$ cat src/rtl/draw_cmd_sequencer_if.sv
// Draw command channel: valid/ready handshake carrying one clear or circle command.
interface draw_cmd_sequencer_if;
  logic       cmd_valid;
  logic       cmd_ready;
  logic       cmd_op;
  logic [7:0] cmd_centre_x;
  logic [6:0] cmd_centre_y;
  logic [7:0] cmd_radius;
  logic [2:0] cmd_colour;

  modport master (
    output cmd_valid, cmd_op, cmd_centre_x, cmd_centre_y, cmd_radius, cmd_colour,
    input  cmd_ready
  );

  modport slave (
    input  cmd_valid, cmd_op, cmd_centre_x, cmd_centre_y, cmd_radius, cmd_colour,
    output cmd_ready
  );
endinterface

$ cat src/rtl/draw_cmd_sequencer.sv
// Queues draw commands, runs fillscreen/circle engines one at a time and grants them the VGA port.
// Optional macro DRAW_SEQ_PLOT_CLIP_EN drops granted plots outside SCREEN_W x SCREEN_H.
module draw_cmd_sequencer #(
  parameter int unsigned CMD_DEPTH = 4,
  parameter int unsigned SCREEN_W  = 160,
  parameter int unsigned SCREEN_H  = 120
) (
  input  logic                clk,
  input  logic                rst_n,
  draw_cmd_sequencer_if.slave cmd,
  output logic                fill_start,
  input  logic                fill_done,
  output logic [2:0]          fill_colour,
  input  logic [7:0]          fill_x,
  input  logic [6:0]          fill_y,
  input  logic [2:0]          fill_vcolour,
  input  logic                fill_plot,
  output logic                circ_start,
  input  logic                circ_done,
  output logic [7:0]          circ_centre_x,
  output logic [6:0]          circ_centre_y,
  output logic [7:0]          circ_radius,
  output logic [2:0]          circ_colour,
  input  logic [7:0]          circ_x,
  input  logic [6:0]          circ_y,
  input  logic [2:0]          circ_vcolour,
  input  logic                circ_plot,
  output logic [7:0]          vga_x,
  output logic [6:0]          vga_y,
  output logic [2:0]          vga_colour,
  output logic                vga_plot,
  output logic                busy
);
  localparam int unsigned PtrW = (CMD_DEPTH > 1) ? $clog2(CMD_DEPTH) : 1;
  localparam int unsigned CntW = PtrW + 1;

  if (CMD_DEPTH < 2 || CMD_DEPTH > 16 || (CMD_DEPTH & (CMD_DEPTH - 1)) != 0 ||
      SCREEN_W == 0 || SCREEN_W > 256 || SCREEN_H == 0 || SCREEN_H > 128) begin : g_bad_params
    $error("draw_cmd_sequencer: illegal parameter values");
  end

  typedef struct packed {
    logic       op;
    logic [7:0] cx;
    logic [6:0] cy;
    logic [7:0] r;
    logic [2:0] colour;
  } cmd_t;

  typedef enum logic [2:0] {StIdle, StStart, StWaitDone, StRelease, StWaitLow} state_t;

  cmd_t            mem [CMD_DEPTH];
  cmd_t            head;
  logic [PtrW-1:0] wr_ptr_q, rd_ptr_q;
  logic [CntW-1:0] count_q, count_d;
  logic            ready_q;
  logic            push, pop;
  state_t          state_q;
  logic            owner_q;  // 0 = fillscreen, 1 = circle
  logic            owner_done;
  logic            grant;
  logic [7:0]      sel_x;
  logic [6:0]      sel_y;
  logic [2:0]      sel_colour;
  logic            sel_plot;
  logic            on_screen;

  assign push          = cmd.cmd_valid & ready_q;
  assign pop           = (state_q == StIdle) && (count_q != '0);
  assign cmd.cmd_ready = ready_q;
  assign head          = mem[rd_ptr_q];
  assign busy          = (count_q != '0) | (state_q != StIdle);

  always_comb begin
    count_d = count_q + {{(CntW-1){1'b0}}, push} - {{(CntW-1){1'b0}}, pop};
  end

  always_ff @(posedge clk) begin
    if (push) begin
      mem[wr_ptr_q] <= '{op: cmd.cmd_op, cx: cmd.cmd_centre_x, cy: cmd.cmd_centre_y,
                         r: cmd.cmd_radius, colour: cmd.cmd_colour};
    end
  end

  // ready is registered so it stays low while reset is asserted
  always_ff @(posedge clk or negedge rst_n) begin
    if (!rst_n) begin
      wr_ptr_q <= '0;
      rd_ptr_q <= '0;
      count_q  <= '0;
      ready_q  <= 1'b0;
    end else begin
      if (push) wr_ptr_q <= wr_ptr_q + PtrW'(1);
      if (pop)  rd_ptr_q <= rd_ptr_q + PtrW'(1);
      count_q <= count_d;
      ready_q <= (count_d != CntW'(CMD_DEPTH));
    end
  end

  assign owner_done = owner_q ? circ_done    : fill_done;
  assign grant      = (state_q == StStart) || (state_q == StWaitDone);
  assign sel_x      = owner_q ? circ_x       : fill_x;
  assign sel_y      = owner_q ? circ_y       : fill_y;
  assign sel_colour = owner_q ? circ_vcolour : fill_vcolour;
  assign sel_plot   = owner_q ? circ_plot    : fill_plot;

`ifdef DRAW_SEQ_PLOT_CLIP_EN
  assign on_screen = (32'(sel_x) < SCREEN_W) && (32'(sel_y) < SCREEN_H);
`else
  assign on_screen = 1'b1;
`endif

  always_ff @(posedge clk or negedge rst_n) begin
    if (!rst_n) begin
      state_q       <= StIdle;
      owner_q       <= 1'b0;
      fill_start    <= 1'b0;
      circ_start    <= 1'b0;
      fill_colour   <= '0;
      circ_centre_x <= '0;
      circ_centre_y <= '0;
      circ_radius   <= '0;
      circ_colour   <= '0;
      vga_x         <= '0;
      vga_y         <= '0;
      vga_colour    <= '0;
      vga_plot      <= 1'b0;
    end else begin
      vga_plot <= 1'b0;
      if (grant) begin
        vga_x      <= sel_x;
        vga_y      <= sel_y;
        vga_colour <= sel_colour;
        vga_plot   <= sel_plot & on_screen;
      end
      unique case (state_q)
        StIdle: begin
          if (pop) begin
            owner_q <= head.op;
            if (head.op) begin
              circ_centre_x <= head.cx;
              circ_centre_y <= head.cy;
              circ_radius   <= head.r;
              circ_colour   <= head.colour;
            end else begin
              fill_colour <= head.colour;
            end
            state_q <= StStart;
          end
        end
        StStart: begin
          fill_start <= ~owner_q;
          circ_start <= owner_q;
          state_q    <= StWaitDone;
        end
        StWaitDone: begin
          if (owner_done) begin
            fill_start <= 1'b0;
            circ_start <= 1'b0;
            state_q    <= StRelease;
          end
        end
        StRelease: state_q <= StWaitLow;
        // engine must drop done before the next start can be issued
        StWaitLow: if (!owner_done) state_q <= StIdle;
        default:   state_q <= StIdle;
      endcase
    end
  end
endmodule

$ cat src/flat_wrapper.sv
// flat-port wrapper written by rule: the top's interface ports become plain ports
module draw_cmd_sequencer_flat 
#(
  parameter int unsigned CMD_DEPTH = 4,
  parameter int unsigned SCREEN_W  = 160,
  parameter int unsigned SCREEN_H  = 120
)
  (clk, rst_n, fill_start, fill_done, fill_colour, fill_x, fill_y, fill_vcolour, fill_plot, circ_start, circ_done, circ_centre_x, circ_centre_y, circ_radius, circ_colour, circ_x, circ_y, circ_vcolour, circ_plot, vga_x, vga_y, vga_colour, vga_plot, busy, cmd_cmd_valid, cmd_cmd_op, cmd_cmd_centre_x, cmd_cmd_centre_y, cmd_cmd_radius, cmd_cmd_colour, cmd_cmd_ready);
  draw_cmd_sequencer_if cmd_i ();
  input  logic clk;
  input  logic rst_n;
  output logic fill_start;
  input  logic fill_done;
  output logic [2:0] fill_colour;
  input  logic [7:0] fill_x;
  input  logic [6:0] fill_y;
  input  logic [2:0] fill_vcolour;
  input  logic fill_plot;
  output logic circ_start;
  input  logic circ_done;
  output logic [7:0] circ_centre_x;
  output logic [6:0] circ_centre_y;
  output logic [7:0] circ_radius;
  output logic [2:0] circ_colour;
  input  logic [7:0] circ_x;
  input  logic [6:0] circ_y;
  input  logic [2:0] circ_vcolour;
  input  logic circ_plot;
  output logic [7:0] vga_x;
  output logic [6:0] vga_y;
  output logic [2:0] vga_colour;
  output logic vga_plot;
  output logic busy;
  input wire logic [$bits(cmd_i.cmd_valid)-1:0] cmd_cmd_valid;
  input wire logic [$bits(cmd_i.cmd_op)-1:0] cmd_cmd_op;
  input wire logic [$bits(cmd_i.cmd_centre_x)-1:0] cmd_cmd_centre_x;
  input wire logic [$bits(cmd_i.cmd_centre_y)-1:0] cmd_cmd_centre_y;
  input wire logic [$bits(cmd_i.cmd_radius)-1:0] cmd_cmd_radius;
  input wire logic [$bits(cmd_i.cmd_colour)-1:0] cmd_cmd_colour;
  output wire logic [$bits(cmd_i.cmd_ready)-1:0] cmd_cmd_ready;
  assign cmd_i.cmd_valid = cmd_cmd_valid;
  assign cmd_i.cmd_op = cmd_cmd_op;
  assign cmd_i.cmd_centre_x = cmd_cmd_centre_x;
  assign cmd_i.cmd_centre_y = cmd_cmd_centre_y;
  assign cmd_i.cmd_radius = cmd_cmd_radius;
  assign cmd_i.cmd_colour = cmd_cmd_colour;
  assign cmd_cmd_ready = cmd_i.cmd_ready;
  draw_cmd_sequencer #(.CMD_DEPTH(CMD_DEPTH), .SCREEN_W(SCREEN_W), .SCREEN_H(SCREEN_H)) u_core (.clk(clk), .rst_n(rst_n), .cmd(cmd_i), .fill_start(fill_start), .fill_done(fill_done), .fill_colour(fill_colour), .fill_x(fill_x), .fill_y(fill_y), .fill_vcolour(fill_vcolour), .fill_plot(fill_plot), .circ_start(circ_start), .circ_done(circ_done), .circ_centre_x(circ_centre_x), .circ_centre_y(circ_centre_y), .circ_radius(circ_radius), .circ_colour(circ_colour), .circ_x(circ_x), .circ_y(circ_y), .circ_vcolour(circ_vcolour), .circ_plot(circ_plot), .vga_x(vga_x), .vga_y(vga_y), .vga_colour(vga_colour), .vga_plot(vga_plot), .busy(busy));
endmodule
$ cat config.mk
export PLATFORM = ihp-sg13g2
export DESIGN_NAME = draw_cmd_sequencer_flat
export DESIGN_NICKNAME = d
export VERILOG_FILES = /design/src/rtl/draw_cmd_sequencer_if.sv /design/src/rtl/draw_cmd_sequencer.sv /design/src/flat_wrapper.sv
export SDC_FILE = /design/constraint.sdc
export NUM_CORES = 1
export LEC_CHECK = 0
export CAP_MARGIN = 10
export CELL_PAD_IN_SITES_DETAIL_PLACEMENT = 1
export CELL_PAD_IN_SITES_GLOBAL_PLACEMENT = 1
export CORE_ASPECT_RATIO = 0.5
export CORE_MARGIN = 25
export CORE_UTILIZATION = 52
export CTS_CLUSTER_DIAMETER = 200
export DETAILED_ROUTE_END_ITERATION = 8
export DONT_BUFFER_PORTS = 1
export GPL_TIMING_DRIVEN = 0
export PLACE_DENSITY_LB_ADDON = 0.08
export SLEW_MARGIN = 0
export SYNTH_ARGS = -nofsm -noshare
export SYNTH_HDL_FRONTEND = slang
export SYNTH_SLANG_ARGS = --single-unit
$ cat constraint.sdc
create_clock -name clk -period 1.4 [get_ports clk]
set_clock_uncertainty 0.1 [all_clocks]
set_input_delay 0 -clock clk [delete_from_list [all_inputs] [get_ports clk]]
set_output_delay 0 -clock clk [all_outputs]
set_load 0.03 [all_outputs]
$ cat ihp-sg13g2_excerpts/config.mk
# From ihp-sg13g2/config.mk (excerpt)
# A value set with ?= is a default, which the design's own settings replace.
export DONT_USE_CELLS += \
sg13g2_lgcp_1 \
sg13g2_sighold \
sg13g2_slgcp_1 \
sg13g2_dfrbp_2
export IO_PLACER_V ?= Metal2
export IO_PLACER_H ?= Metal3
export CORE_MARGIN ?= 17.5
export PLACE_DENSITY ?= 0.65
export MIN_ROUTING_LAYER    ?= Metal2
export MAX_ROUTING_LAYER    ?= Metal5
$ cat ihp-sg13g2_excerpts/tech.lef
# From ihp-sg13g2/lef/sg13g2_tech.lef (excerpt)
LAYER Metal2
  TYPE ROUTING ;
  DIRECTION VERTICAL ;
  PITCH 0.48 ;
  WIDTH 0.20 ;
END Metal2
LAYER Metal3
  TYPE ROUTING ;
  DIRECTION HORIZONTAL ;
  PITCH 0.42 ;
  WIDTH 0.20 ;
END Metal3
LAYER Metal4
  TYPE ROUTING ;
  DIRECTION VERTICAL ;
  PITCH 0.48 ;
  WIDTH 0.20 ;
END Metal4
LAYER Metal5
  TYPE ROUTING ;
  DIRECTION HORIZONTAL ;
  PITCH 0.42 ;
  WIDTH 0.20 ;
END Metal5
# From ihp-sg13g2/lef/sg13g2_stdcell.lef (excerpt)
SITE CoreSite
  CLASS CORE ;
  SIZE 0.48 BY 3.78 ;
END CoreSite
$ cat ihp-sg13g2_excerpts/setRC.tcl
# From ihp-sg13g2/setRC.tcl (excerpt)
# kohm/um and pF/um, for estimates until the routed wires are extracted.
set_layer_rc -layer Metal2 -resistance 2.53519E-03 -capacitance 1.69121E-04
set_layer_rc -layer Metal3 -resistance 1.54329E-03 -capacitance 1.82832E-04
set_layer_rc -layer Metal4 -resistance 6.31424E-04 -capacitance 1.66454E-04
set_layer_rc -layer Metal5 -resistance 6.84051E-04 -capacitance 8.57431E-05
set_wire_rc -signal -resistance 2.07259E-03 -capacitance 1.73072E-04
set_wire_rc -clock -resistance 2.48603E-03 -capacitance 1.44812E-04
$ cat ihp-sg13g2_excerpts/cells.lib
/* An excerpt, not the whole library; the values are those that the flow read. Cells: for some kinds
   of gate, the type with the most instances after synthesis of the first run. Some cells of the
   worst setup path after synthesis of the first run are included. Some of that path's arcs have
   their delay table, with only the index points near the path's slews and loads. Of an arc's
   conditions, only those that set its delay on the path are kept. Everything else is left out. */
/* ihp-sg13g2/lib/sg13g2_stdcell_typ_1p20V_25C.lib */
library (sg13g2_stdcell_typ_1p20V_25C) {
  delay_model : table_lookup;
  capacitive_load_unit (1,pf);
  leakage_power_unit : "1pW";
  time_unit : "1ns";
  voltage_unit : "1V";
  input_threshold_pct_fall : 50;
  input_threshold_pct_rise : 50;
  nom_temperature : 25;
  nom_voltage : 1.2;
  output_threshold_pct_fall : 50;
  output_threshold_pct_rise : 50;
  slew_lower_threshold_pct_fall : 20;
  slew_lower_threshold_pct_rise : 20;
  slew_upper_threshold_pct_fall : 80;
  slew_upper_threshold_pct_rise : 80;
  operating_conditions (sg13g2_stdcell_typ_1p20V_25C) {
    process : 1;
    temperature : 25;
    voltage : 1.2;
  }
  lu_table_template (TIMING_DELAY_7x7ds1) {
    variable_1 : input_net_transition;
    variable_2 : total_output_net_capacitance;
  }
  cell (sg13g2_a21oi_1) {
    area : 9.072;
    cell_leakage_power : 114.477;
    pin (Y) {
      direction : "output";
      function : "!((A1*A2)+B1)";
    }
    pin (A1) {
      direction : "input";
      capacitance : 0.00301392;
    }
    pin (A2) {
      direction : "input";
      capacitance : 0.00304949;
    }
    pin (B1) {
      direction : "input";
      capacitance : 0.00287829;
    }
  }
  cell (sg13g2_and2_1) {
    area : 9.072;
    cell_leakage_power : 137.61;
    pin (X) {
      direction : "output";
      function : "(A*B)";
    }
    pin (A) {
      direction : "input";
      capacitance : 0.00254256;
    }
    pin (B) {
      direction : "input";
      capacitance : 0.00253612;
    }
  }
  cell (sg13g2_dfrbpq_1) {
    area : 48.9888;
    cell_leakage_power : 510.516;
    pin (Q) {
      direction : "output";
      function : "IQ";
      timing () {
        related_pin : "CLK";
        timing_sense : non_unate;
        timing_type : rising_edge;
        cell_rise (TIMING_DELAY_7x7ds1) {
          index_1 ("0.0186, 0.0966");
          index_2 ("0.001, 0.0234, 0.039");
          values ( \
            "0.156312, 0.221556, 0.264872", \
            "0.193883, 0.259702, 0.303134" \
          );
        }
      }
    }
    pin (CLK) {
      direction : "input";
      capacitance : 0.00276968;
    }
    pin (D) {
      direction : "input";
      capacitance : 0.00141962;
    }
    pin (RESET_B) {
      direction : "input";
      capacitance : 0.00508666;
    }
    ff (IQ,IQN) {
      clear : "RESET_B'";
      clocked_on : "CLK";
      next_state : "D";
    }
  }
  cell (sg13g2_mux2_1) {
    area : 18.144;
    cell_leakage_power : 246.339;
    pin (X) {
      direction : "output";
      function : "(!S*A0)+(S*A1)";
      timing () {
        related_pin : "S";
        timing_sense : negative_unate;
        timing_type : combinational;
        when : "(A0 * !A1)";
        cell_fall (TIMING_DELAY_7x7ds1) {
          index_1 ("0.0186, 0.0966");
          index_2 ("0.001, 0.0234");
          values ( \
            "0.138607, 0.204684", \
            "0.171992, 0.237997" \
          );
        }
      }
    }
    pin (A0) {
      direction : "input";
      capacitance : 0.00278055;
    }
    pin (A1) {
      direction : "input";
      capacitance : 0.00288461;
    }
    pin (S) {
      direction : "input";
      capacitance : 0.00505031;
    }
  }
  cell (sg13g2_nand2_1) {
    area : 7.2576;
    pin (Y) {
      direction : "output";
      function : "!(A*B)";
      timing () {
        related_pin : "B";
        timing_sense : negative_unate;
        timing_type : combinational;
        cell_fall (TIMING_DELAY_7x7ds1) {
          index_1 ("0.0186, 0.0966");
          index_2 ("0.001, 0.0234, 0.039");
          values ( \
            "0.0350609, 0.128175, 0.191859", \
            "0.0596944, 0.16506, 0.229528" \
          );
        }
      }
    }
    pin (A) {
      direction : "input";
      capacitance : 0.00288593;
    }
    pin (B) {
      direction : "input";
      capacitance : 0.00297812;
    }
  }
  cell (sg13g2_nor2_1) {
    area : 7.2576;
    cell_leakage_power : 82.9235;
    pin (Y) {
      direction : "output";
      function : "!(A+B)";
      timing () {
        related_pin : "B";
        timing_sense : negative_unate;
        timing_type : combinational;
        cell_rise (TIMING_DELAY_7x7ds1) {
          index_1 ("0.0186, 0.0966");
          index_2 ("0.001, 0.0234");
          values ( \
            "0.0354437, 0.167884", \
            "0.0583183, 0.203188" \
          );
        }
      }
    }
    pin (A) {
      direction : "input";
      capacitance : 0.00304068;
    }
    pin (B) {
      direction : "input";
      capacitance : 0.00291906;
    }
  }
}
Word level (Yosys, flattened, before mapping)
Memory sizes are Yosys's and may differ from the RTL's.
Cells that the tools add are included.
- register bits: 62
- RAM bits: 108
- bits of input ports: 70
- output and inout port bits: 52
- word-level logic and storage cells: 60
- memories: 1
- add/subtract/negate cells: 4
- equality and inequality tests: 8
- multiplexer cells: 15
- bitwise gates (word level): 4
- reductions and logical operators: 11
- memory list (memory ; words ; width ; read ports ; clocked after memory_dff ; wr ports ; RTL line ; text):
    u_core.mem ; 4 ; 27 ; 1 ; 0 ; 1 ; draw_cmd_sequencer.sv:52 ; cmd_t mem [CMD_DEPTH];
- operator list (kind ; count):
    one-hot mux 3 bit (5 select lines) ; 1
    two-way mux 3 bit ; 4
    AND reduction 3 bit ; 3
    two-way mux 8 bit ; 1
    two-way mux 7 bit ; 1
    equality test 3 x 2 -> 1 bit, second input constant ; 2
    two-way mux 1 bit ; 6
    nonzero test 3 bit ; 2
    adder 2 x 1 -> 2 bit, second input constant ; 2
    inequality test 2 x 1 -> 1 bit, second input constant ; 2
    one-hot mux 1 bit (2 select lines) ; 2
    AND reduction 2 bit ; 2
    adder 3 x 1 -> 3 bit ; 1
    equality test 3 x 1 -> 1 bit, second input constant ; 1
    equality test 3 bit, second input constant ; 1
    zero test 3 bit ; 1
    inequality test 3 bit, second input constant ; 1
    subtractor 3 x 1 -> 3 bit ; 1
    inequality test 2 bit, second input constant ; 1
    inverter 1 bit ; 2
    nonzero test 2 bit ; 1
    bitwise AND 1 bit ; 1
    logical AND 1 bit ; 1
    logical OR 1 bit ; 1
    OR 1 bit ; 1

Depth between registers and ports, before layout
Gate-level depths: netlist of the first run.
- depth after elaboration: 4
- depth in mapped cells: 8
- gate-level depth less buffers: 4

Worst setup path after synthesis of the first run
No wires, ideal clock.
- path kind: register -> register
- from: register u_core.ready_q, in the netlist u_core.cmd.cmd_ready
- to: memory u_core.mem[1][10] in the netlist's numbering
- setup time: 0.122 ns
- arrival: 1.029 ns
- required time: 1.178 ns
- path slack: 0.150 ns
- cell stages (with the launch flop): 8
- path buffers: 3
- period minus slack after synthesis: 1.250 ns
- cell sequence: dfrbpq_1 and2_1 buf_2 nand2_1 nor2_1 buf_2 buf_8 mux2_1
- longest elaborated chain between the ends: 3
- ends and longest elaborated chain (element ; RTL line ; text):
    start, declared ; draw_cmd_sequencer.sv:56 ; logic ready_q;
    start signal, assigned ; draw_cmd_sequencer.sv:96 ; ready_q <= (count_d != CntW'(CMD_DEPTH));
    bitwise AND 1 bit ; draw_cmd_sequencer.sv:68 ; assign push = cmd.cmd_valid & ready_q;
    two-way mux 1 bit ; draw_cmd_sequencer.sv:79 ; if (push) begin
    two-way mux 1 bit (not written as such) ; draw_cmd_sequencer.sv:80 ; mem[wr_ptr_q] <= '{op: cmd.cmd_op, cx: cmd.cmd_centre_x, cy: cmd.cmd_centre_y,
    end, declared ; draw_cmd_sequencer.sv:52 ;
No other way between the ends.

Worst setup path in the final report of the first run
- from: register u_core.state_q[1]
- to: register u_core.circ_start
- longest elaborated chain between the ends: 3
- elaborated cells between the ends (all ways): 6
- classes of those cells: eq/ne (3); mux (1); reduce/logical (2)
- ends and longest elaborated chain (element ; RTL line ; text):
    start, declared ; draw_cmd_sequencer.sv:58 ; state_t state_q;
    start signal, assigned ; draw_cmd_sequencer.sv:115 ; state_q <= StIdle;
    start signal, assigned ; draw_cmd_sequencer.sv:148 ; state_q <= StStart;
    start signal, assigned ; draw_cmd_sequencer.sv:154 ; state_q <= StWaitDone;
    equality test 3 x 2 -> 1 bit / equality test 3 x 1 -> 1 bit (equally long branches) ; draw_cmd_sequencer.sv:136 ; unique case (state_q)
    inequality test 2 x 1 -> 1 bit (no line) / nonzero test 2 bit (equally long branches) ; n/a ;
    AND reduction 2 bit (no line) ; n/a ;
    end signal, assigned ; draw_cmd_sequencer.sv:153 ; circ_start <= owner_q;
    end, declared ; draw_cmd_sequencer.sv:18 ; output logic circ_start,
Several ways; a longest one is shown, not always the timed one.
A chain may end at the register's enable or synchronous reset.

The excerpt's cells in the synthesized netlist of the first run
- instances and area (library cell ; count ; area (um2)):
    dfrbpq_1 ; 170 ; 8328.1
    mux2_1 ; 132 ; 2395.0
    a21oi_1 ; 41 ; 372.0
    nor2_1 ; 26 ; 188.7
    and2_1 ; 22 ; 199.6
    nand2_1 ; 8 ; 58.1
    other types (26) ; 108 ; 2077.5
    total ; 507 ; 13618.8

Slew, load and delay along the worst setup path after synthesis of the first run
No wires, ideal clock.
- path kind: register -> register
- launch clock arrival: 0.0000 ns
- arcs (library cell ; arc ; transitions ; input transition (ns) ; load capacitance (pF) ; arc delay (ns)):
    dfrbpq_1 ; CLK->Q ; rise->rise ; 0.0000 ; 0.0385 ; 0.2545
    and2_1 ; B->X ; rise->rise ; 0.1638 ; 0.0027 ; 0.1253
    buf_2 ; A->X ; rise->rise ; 0.0287 ; 0.0209 ; 0.0914
    nand2_1 ; B->Y ; rise->fall ; 0.0539 ; 0.0079 ; 0.0766
    nor2_1 ; B->Y ; fall->rise ; 0.0663 ; 0.0027 ; 0.0598
    buf_2 ; A->X ; rise->rise ; 0.0503 ; 0.0531 ; 0.1507
    buf_8 ; A->X ; rise->rise ; 0.1170 ; 0.0510 ; 0.1202
    mux2_1 ; S->X ; rise->fall ; 0.0424 ; 0.0014 ; 0.1501
- arrival: 1.0286 ns
- required time: 1.1784 ns
- path slack: 0.1498 ns

==> results of run 1 <==
-- cell usage in the layout, fill, tap and decap left out, drive strengths merged, types with 8 or more instances in the layout --
| cell | Yosys | layout |
|---|---|---|
| a21oi | 41 | 41 |
| nor2 | 27 | 27 |
| and2 | 22 | 22 |
| inv | 4 | 14 |
| mux2 | 139 | 139 |
| nor3 | 8 | 8 |
| mux4 | 27 | 27 |
| tiehi | 1 | 108 |
| buf | 33 | 151 |
| nand2 | 10 | 10 |
| dfrbpq | 170 | 170 |
| dlygate4sd3 | 0 | 71 |
-- sequential cells by signal, indices dropped and copies added, names as in the netlist --
| name | flops |
|---|---|
| u_core.circ_colour | 3 |
| u_core.count_q | 3 |
| u_core.vga_x | 8 |
| u_core.vga_plot | 1 |
| u_core.circ_centre_y | 7 |
| u_core.circ_start | 1 |
| u_core.mem | 108 |
| u_core.state_q | 3 |
| u_core.rd_ptr_q | 2 |
| u_core.cmd.cmd_ready | 1 |
| u_core.vga_colour | 3 |
| u_core.fill_start | 1 |
| u_core.owner_q | 1 |
| u_core.vga_y | 7 |
| u_core.fill_colour | 3 |
| u_core.wr_ptr_q | 2 |
| u_core.circ_radius | 8 |
| u_core.circ_centre_x | 8 |
-- power breakdown --
part           switching (mW)  internal (mW)
combinational            2.60           4.13
clock                    1.66           3.41
sequential               1.70           10.0
total                    5.96           17.6
-- layout make-up --
class	count	area [um^2]	area share
Buffer	30	432	0.0239
Timing Repair Buffer	144	2150	0.119
Inverter	4	21.8	0.00120
Sequential cell	170	8330	0.461
Clock buffer	49	1500	0.0832
Clock inverter	10	54.4	0.00301
Tie cell	108	784	0.0434
Multi-Input combinational cell	298	4800	0.266
-- metal layers --
layer,vias up,GRT usage,wire length (um)
Metal1,2507,-,-
Metal2,2415,0.226,17600
Metal3,91,0.120,11700
Metal4,4,0.00386,603
Metal5,-,0,14
-- logic make-up (layout without fill, tap and decap cells) --
kind of cell,Yosys count,in the layout,synth area share
compound gates,47,47,0.0322
xor+xnor,6,6,0.00639
buf+inv,38,237,0.0374
flops,170,170,0.612
mux,166,166,0.262
other cells,1,108,0.000533
simple gates,79,79,0.0502
-- path summary, 6_finish.rpt --
kind | startpoint | end | cells after the start
worst max-delay path | u_core.state_q[1] | u_core.circ_start | 14
worst min-delay path | fill_y[1] | u_core.vga_y[1] | 3
worst max register to register | u_core.state_q[1] | u_core.circ_start | 14
worst min register to register | u_core.count_q[0] | u_core.cmd.cmd_ready | 1
max in group asynchronous | rst_n | u_core.cmd.cmd_ready | 2
min in group asynchronous | rst_n | u_core.circ_centre_y[0] | 2
-- worst max-delay path: stages, from the launching register on --
cell      delay [ns]
dfrbpq_2        0.20
buf_1           0.08
buf_1           0.07
buf_1           0.06
buf_1           0.07
buf_1           0.07
buf_1           0.06
buf_1           0.06
buf_1           0.06
buf_1           0.06
buf_1           0.06
buf_1           0.07
buf_1           0.07
buf_1           0.07
a221oi_1        0.11
-- what timing repair did --
action,in CTS,in global routing
setup endpoints to repair,144,108
hold buffers,69,3
hold endpoints to repair,199,66
pin swaps,2,7
setup buffers,11,34
gates resized for setup,68,17
==> reports/results.tsv, run 1 <==
metric	value	unit
die_width	279	um
ir_worst_vdd	16400	uV
post-place-ws	-0.760	ns
synth_area_leaders	dfrbpq_1, mux2_1, mux4_1	
drcViolationCount	0	
synthFlopType	dfrbpq_1	
report.power.total	23.6	mW
fin_ws	-0.0295	ns
dp_hpwl	18.2	mm
syn_area_per_cell	26.9	um^2
n_antenna_cell	0	
cts.clk_slew.worst_paths	0.03	ns
maxSlewHeadroom	0.877	
cts_root_buf	buf_8	
fin_area	18100	um^2
power_density	1300	nW/um^2
synth-seq-area-share	0.612	
place_inst	645	
start_util	0.545	
finalNonFillerCells	813	
grt_max_degree	63	
antenna_found_initial	0	
hold_slack	0.0757	ns
hold_class	input pin to register	
synth.top_cell.area_share	0.612	
rows	29	
final_util	0.723	
fp.dieArea	45900	um^2
yosys_warnings	1	
vias	5017	
rrSetupSlack	-0.03	ns
ys_ff_latch	170	
p_leak	525	nW
tritoncts	built	
hold_viol_final	0	
drtPass1Iterations	4	
synth_top_area_cell	dfrbpq_1	
synth_most_common_cell	dfrbpq_1	
cap_viol_max_count	0	
netlist_instances	507	
drive_gt1_frac	0.144	
die_h	164	um
critPathKind	register to register	
fin_setup_tns	-0.0295	ns
grt_first_pass_wirelength	43.1	mm
placed_area	14600	um^2
drt_wl_total	29.9	mm
clockBufferDepth	3	
wl_per_cell	36.7	um
fin_crit_sh	1.02	
synth_cell_types	32	
postRouteAntennaNets	0	
maxSlewViolCount	0	
drt_iter0_markers	254	
violations	fanout limit, setup timing	
setup_violations	1	
drv_fanout	2	
io_pins	122	
final_nets	875	
required	1.53	ns
fill_cells	1230	
setup.worst_path.start_class	register	
grt_pass1_vias	5320	
tap-cell-count	0	
clock_sinks	170	
viasPerCell	6.17	
grt.total_usage	0.0843	
grt_overflow	0	
htreeDepth	5	
critPathMaxFanout	3	
crit_arrival	1.56	ns
clkLatencyLatePin	0.37	ns
gp_congestion	0.528	
core-area	25000	um^2
min_period	1.43	ns
worst_slew_pin_slew	0.309	ns
synth_common_cells	dfrbpq_1, mux2_1, a21oi_1, mux4_1, nor2_1	
critPathCaptureType	register	
area_growth	32.8	%
rsz0062_at_grt	yes	
io_buffers	0	
outcome	finished with violations	
syn_area	13600	um^2
cts_buffers	49	
fmaxAchievable	0.700	GHz
Power figures use the tool's default switching activity.
==> run 2, diff against run 1 <==
--- a/config.mk
+++ b/config.mk
@@ -16,6 +16,7 @@
 export DONT_BUFFER_PORTS = 1
 export GPL_TIMING_DRIVEN = 0
 export PLACE_DENSITY_LB_ADDON = 0.08
+export REMOVE_ABC_BUFFERS = 1
 export SLEW_MARGIN = 0
 export SYNTH_ARGS = -nofsm -noshare
 export SYNTH_HDL_FRONTEND = slang
==> constraint.sdc (replaced) <==
create_clock -name clk -period 1.5 [get_ports clk]
set_clock_uncertainty 0.1 [all_clocks]
set_input_delay 0 -clock clk [delete_from_list [all_inputs] [get_ports clk]]
set_output_delay 0 -clock clk [all_outputs]
set_load 0.03 [all_outputs]
==> run 2 against run 1 <==
Compared with the run above:
- the run ends with fanout limit unresolved
- routed wire length fell by 6.7%
- count of clock-buffer cells in the layout unchanged
- non-clock buffer count is 53 lower
- utilization shrank 3.7 points
- total power decreased by 11%
- sequential power fell by 6%
- cell count decreased by 6.5%
- via count down 6.8%
- register-to-register slack better by 0.09 ns
- critical endpoint is now u_core.vga_y[4]
- largest cell class unchanged
==> reports/results.tsv, run 2 (same netlist as run 1, synthesis figures left out) <==
metric	value	unit
outcome	finished with violations	
violations	fanout limit	
wirelength_metal2	15.9	mm
grt_first_pass_wirelength	41.3	mm
io_buffers	0	
critPathMaxFanout	8	
p_leak	578	nW
vias	4677	
final_common_cell	dfrbpq_1	
drv_fanout	2	
dp_hpwl	18.4	mm
switchingPower	5.26	mW
gp_congestion	0.574	
power_frac_seq	0.521	
fill_cells	1258	
drt_wl_total	27.8	mm
n_antenna_cell	0	
ir_worst_vdd	10300	uV
cts_root_buf	buf_8	
critPathKind	register to register	
fin_ws	0.0650	ns
grt.total_usage	0.0804	
tritoncts	built	
critPathCaptureType	register	
hold_slack	0.0607	ns
cap_viol_max_count	0	
power_frac_comb	0.256	
postRouteAntennaNets	0	
viasPerCell	6.15	
grt_overflow	0	
htreeDepth	5	
crit_arrival	1.57	ns
largest-register	u_core.mem	
fin_crit_sh	0.957	
tap-cell-count	0	
io_pins	122	
drive_gt1_frac	0.124	
drtPass1Iterations	4	
final_nets	822	
grt_max_degree	63	
clock_sinks	170	
clkLatencyLatePin	0.37	ns
maxSlewViolCount	0	
route.metal4.wl	173	um
min_path_cells	3	
die_width	279	um
grt_pass1_vias	5194	
largest_register_ffs	108	
top_layer	Metal5	
core-area	25000	um^2
setup_violations	0	
wl_per_cell	36.6	um
p_int	15.8	mW
cts.clk_slew.worst_paths	0.02	ns
worst_slew_pin_slew	0.429	ns
antenna_found_initial	0	
required	1.63	ns
maxSlewHeadroom	0.829	
drt_iter0_markers	244	
place_inst	628	
hold_class	input pin to register	
drcViolationCount	0	
min_period	1.43	ns
finalNonFillerCells	760	
die_h	164	um
start_util	0.545	
post-place-ws	-0.575	ns
cts_buffers	49	
area_growth	26.0	%
hold_viol_final	0	
setup.worst_path.start_class	register	
power_density	1230	nW/um^2
p_clk_frac	0.224	
rows	29	
fmaxAchievable	0.697	GHz
final_cell_mix	dfrbpq_1, mux2_1, tiehi	
route.metal3.wl	11.7	mm
fp.dieArea	45900	um^2
swShare	0.250	
fin_setup_tns	0	ns
clockBufferDepth	3	
reg2reg_depth	6	
[run 2: changes by cell type in the layout (fill, tap and decap cells not counted), sizes merged]
cell / delta
buf: -51
dlygate4sd1: -1
dlygate4sd3: -1
[run 2: path summary, 6_finish.rpt]
check / startpoint / endpoint / slack, ns
min reg2reg: u_core.mem[2][12] / u_core.mem[2][12] / 0.21
max in group asynchronous: rst_n / u_core.vga_x[6] / 1.00
max: u_core.owner_q / u_core.vga_y[4] / 0.07
min: fill_x[6] / u_core.vga_x[6] / 0.06
min in group asynchronous: rst_n / u_core.circ_centre_x[7] / 0.22
max reg2reg: u_core.owner_q / u_core.vga_y[4] / 0.07
[run 2: power by group through the flow]
| stage | combinational [mW] | sequential [mW] | clock [mW] |
|---|---|---|---|
| 4_1_cts | 5.23 | 11.0 | 4.74 |
| 5_1_grt | 5.85 | 11.2 | 4.96 |
| 3_5_place_dp | 4.81 | 11.0 | 0 |
| 3_3_place_gp | 4.49 | 11.3 | 0 |
| 6_report | 5.38 | 11.0 | 4.71 |
| 2_1_floorplan | 3.75 | 10.8 | 0 |
[run 2: cell type report]
type | count | area [um^2] | area share
tie cells | 108 | 784 | 0.0457
clock inverters | 10 | 54.4 | 0.00317
clock buffers | 49 | 1500 | 0.0876
inverters | 4 | 21.8 | 0.00127
multi-input cells | 298 | 4800 | 0.279
flip-flops and latches | 170 | 8330 | 0.485
repair buffers | 121 | 1670 | 0.0976
[run 2: per-layer routing]
metal,vias to the layer above,GRT usage
Metal1,2389,-
Metal2,2244,0.209
Metal3,42,0.123
Metal4,2,0
Metal5,-,0
[run 2: timing repair]
| item | 4_1_cts | 5_1_grt |
|---|---|---|
| setup buffers | 2 | 2 |
| pin swaps | 1 | 1 |
| resized for setup | 25 | 16 |
| hold buffers | 69 | 2 |
| hold endpoints to repair | 199 | 62 |
| endpoints found under the setup margin | 100 | 111 |
[run 2: stage by stage]
| step | util | cell area (um^2) | power, mW |
|---|---|---|---|
| 3_5_place_dp | 0.570 | 14300 | 15.8 |
| 2_1_floorplan | - | 13900 | 14.5 |
| 3_3_place_gp | 0.556 | 13900 | 15.8 |
| 4_1_cts | 0.682 | 17100 | 20.9 |
| 5_1_grt | 0.687 | 17200 | 22.0 |
| 6_report | 0.687 | 17200 | 21.0 |
[run 2: worst max-delay path: stages, from the launching register on]
cell	delay (ns)
dfrbpq_1	0.22
buf_2	0.16
inv_1	0.08
buf_4	0.12
a21oi_1	0.12
dlygate4sd3_1	0.42
a21oi_1	0.08
==> run 3, diff against run 2 <==
--- a/config.mk
+++ b/config.mk
@@ -10,7 +10,7 @@
 export CELL_PAD_IN_SITES_GLOBAL_PLACEMENT = 1
 export CORE_ASPECT_RATIO = 0.5
 export CORE_MARGIN = 25
-export CORE_UTILIZATION = 52
+export CORE_UTILIZATION = 55
 export CTS_CLUSTER_DIAMETER = 200
 export DETAILED_ROUTE_END_ITERATION = 8
 export DONT_BUFFER_PORTS = 1
==> constraint.sdc (replaced) <==
create_clock -name clk -period 1.74 [get_ports clk]
set_clock_uncertainty 0.1 [all_clocks]
set_input_delay 0 -clock clk [delete_from_list [all_inputs] [get_ports clk]]
set_output_delay 0 -clock clk [all_outputs]
set_load 0.03 [all_outputs]
==> run 3 against run 2 <==
Compared with the run above:
- sequential share of layout area up 0.35 points
- count of clock-buffer cells in the layout did not move
- the flow still finishes with violations (fanout limit)
- worst setup slack got worse by 0.0063 ns
- combinational power decreased by 14%
- hold slack gained 0.028 ns
- cell count decreased by 0.13%
- first-iteration DRC count decreased by 6.1%
- highest routed layer is now Metal4
==> reports/results.tsv, run 3 (same netlist as run 1, synthesis figures left out) <==
metric	value	unit
outcome	finished with violations	
violations	fanout limit	
clockBufferDepth	3	
fin_crit_sh	0.966	
r2r_start	u_core.owner_q	
drive_gt1_frac	0.0962	
drcViolationCount	0	
fmaxAchievable	0.595	GHz
place_inst	630	
tap-cell-count	0	
drt_iter0_markers	229	
viasPerCell	6.31	
cts.clk_slew.worst_paths	0.03	ns
start_util	0.560	
clkLatencyLatePin	0.37	ns
crit_start	u_core.owner_q	
power_density	1060	nW/um^2
fin_ws	0.0587	ns
p_clk_frac	0.224	
worst_slew_pin_slew	0.432	ns
io_buffers	0	
r2r-end	u_core.vga_colour[2]	
crit_arrival	1.81	ns
power_frac_seq	0.520	
drt_wl_total	28.9	mm
critPathCaptureType	register	
die_h	161	um
post-place-ws	-0.270	ns
tritoncts	built	
gp_congestion	0.587	
rsz0062_at_grt	yes	
reg2reg_depth	7	
largest-register	u_core.mem	
critPathKind	register to register	
hold_viol_final	0	
critPathMaxFanout	8	
vias	4788	
grt_max_degree	63	
final_cell_mix	dfrbpq_1, mux2_1, tiehi	
min_period	1.68	ns
hold_class	input pin to register	
cts_root_buf	buf_8	
power_frac_comb	0.256	
wl_per_cell	38.1	um
drv_fanout	2	
area_growth	25.1	%
finalNonFillerCells	759	
antenna_found_initial	0	
core-area	24300	um^2
grt_first_pass_wirelength	42.1	mm
cts_buffers	49	
htreeDepth	5	
fill_cells	1202	
ir_worst_vdd	16500	uV
largest_register_ffs	108	
endpoint	u_core.vga_colour[2]	
clock_sinks	170	
dp_hpwl	18.2	mm
cts_setup_buffers	0	
rows	29	
report.power.total	18.1	mW
required	1.87	ns
grt_overflow	0	
die_width	273	um
maxSlewViolCount	0	
p_int	13.5	mW
grt_pass1_vias	5177	
maxSlewHeadroom	0.828	
final_nets	821	
postRouteAntennaNets	0	
rrSetupSlack	0.06	ns
io_pins	122	
swShare	0.254	
setup.worst_path.start_class	register	
worstHoldStart	circ_x[0]	
switchingPower	4.61	mW
setup_violations	0	
cap_viol_max_count	0	
grt.total_usage	0.0852	
final_common_cell	dfrbpq_1	
drtPass1Iterations	4	
p_leak	540	nW
fp.dieArea	44000	um^2
n_antenna_cell	0	
==> run 3: cell count changes in the layout (fill, tap and decap cells not counted), sizes merged <==
cell | previous run | this run
dlygate4sd3 | 70 | 69
==> run 3: power groups by stage <==
stage	Sequential (mW)	Clock (mW)	Combinational, mW
final	9.43	4.06	4.65
after global routing	9.62	4.27	5.03
after CTS	9.44	4.06	4.46
after detailed placement	9.47	0	4.14
after global placement	9.75	0	3.88
after floorplan	9.30	0	3.23
==> run 3: layout make-up <==
class	instances	area, um^2	share of cell area
sequential	170	8330	0.489
multi-input combinational	298	4780	0.281
timing repair buffer	120	1570	0.0919
clock buffer	49	1500	0.0883
tie	108	784	0.0460
clock inverter	10	54.4	0.00319
inverter	4	21.8	0.00128
==> run 3: how the worst min path moves through the flow <==
stage | endpoint | slack, ns | depth (start not counted)
global route | u_core.mem[2][0] | 0.06 | 2
CTS | u_core.vga_y[1] | -0.36 | 0
finish | u_core.vga_x[0] | 0.09 | 4
floorplan | u_core.circ_centre_x[0] | -0.003 | 0
global placement | u_core.vga_y[1] | 0.03 | 0
detailed placement | u_core.vga_y[1] | 0.03 | 0
==> run 3: critical path, stage by stage, from the launching register on <==
cell and delay [ns]:
dfrbpq_1 0.17, buf_1 0.12, buf_2 0.15, inv_1 0.07, buf_1 0.21, a21oi_1 0.17
dlygate4sd3_1 0.44, a21oi_1 0.11
==> run 3: timing repair <==
action,4_1_cts,5_1_grt
resized for setup,5,9
pin swaps,0,0
hold buffers,68,2
endpoints found under the setup margin,30,41
hold endpoints to repair,199,62
==> run 3: through the flow <==
| stage | utilization | area, um^2 | hold WS, ns | setup TNS (ns) |
|---|---|---|---|---|
| floorplan | - | 13900 | -0.00299 | -45.02 |
| global placement | 0.572 | 13900 | 0.0318 | -176.06 |
| detailed placement | 0.587 | 14300 | 0.0312 | -5.51 |
| CTS | 0.697 | 17000 | -0.357 | 0 |
| global route | 0.701 | 17000 | 0.0627 | -0.332 |
| finish | 0.701 | 17000 | 0.0890 | 0 |
==> run 3: metal layers <==
metal / track usage / wire length, um / vias up
Metal1: - / - / 2392
Metal2: 0.223 / 16700 / 2331
Metal3: 0.126 / 11800 / 65
Metal4: 0.00198 / 399 / 0
Metal5: 0 / 0 / -
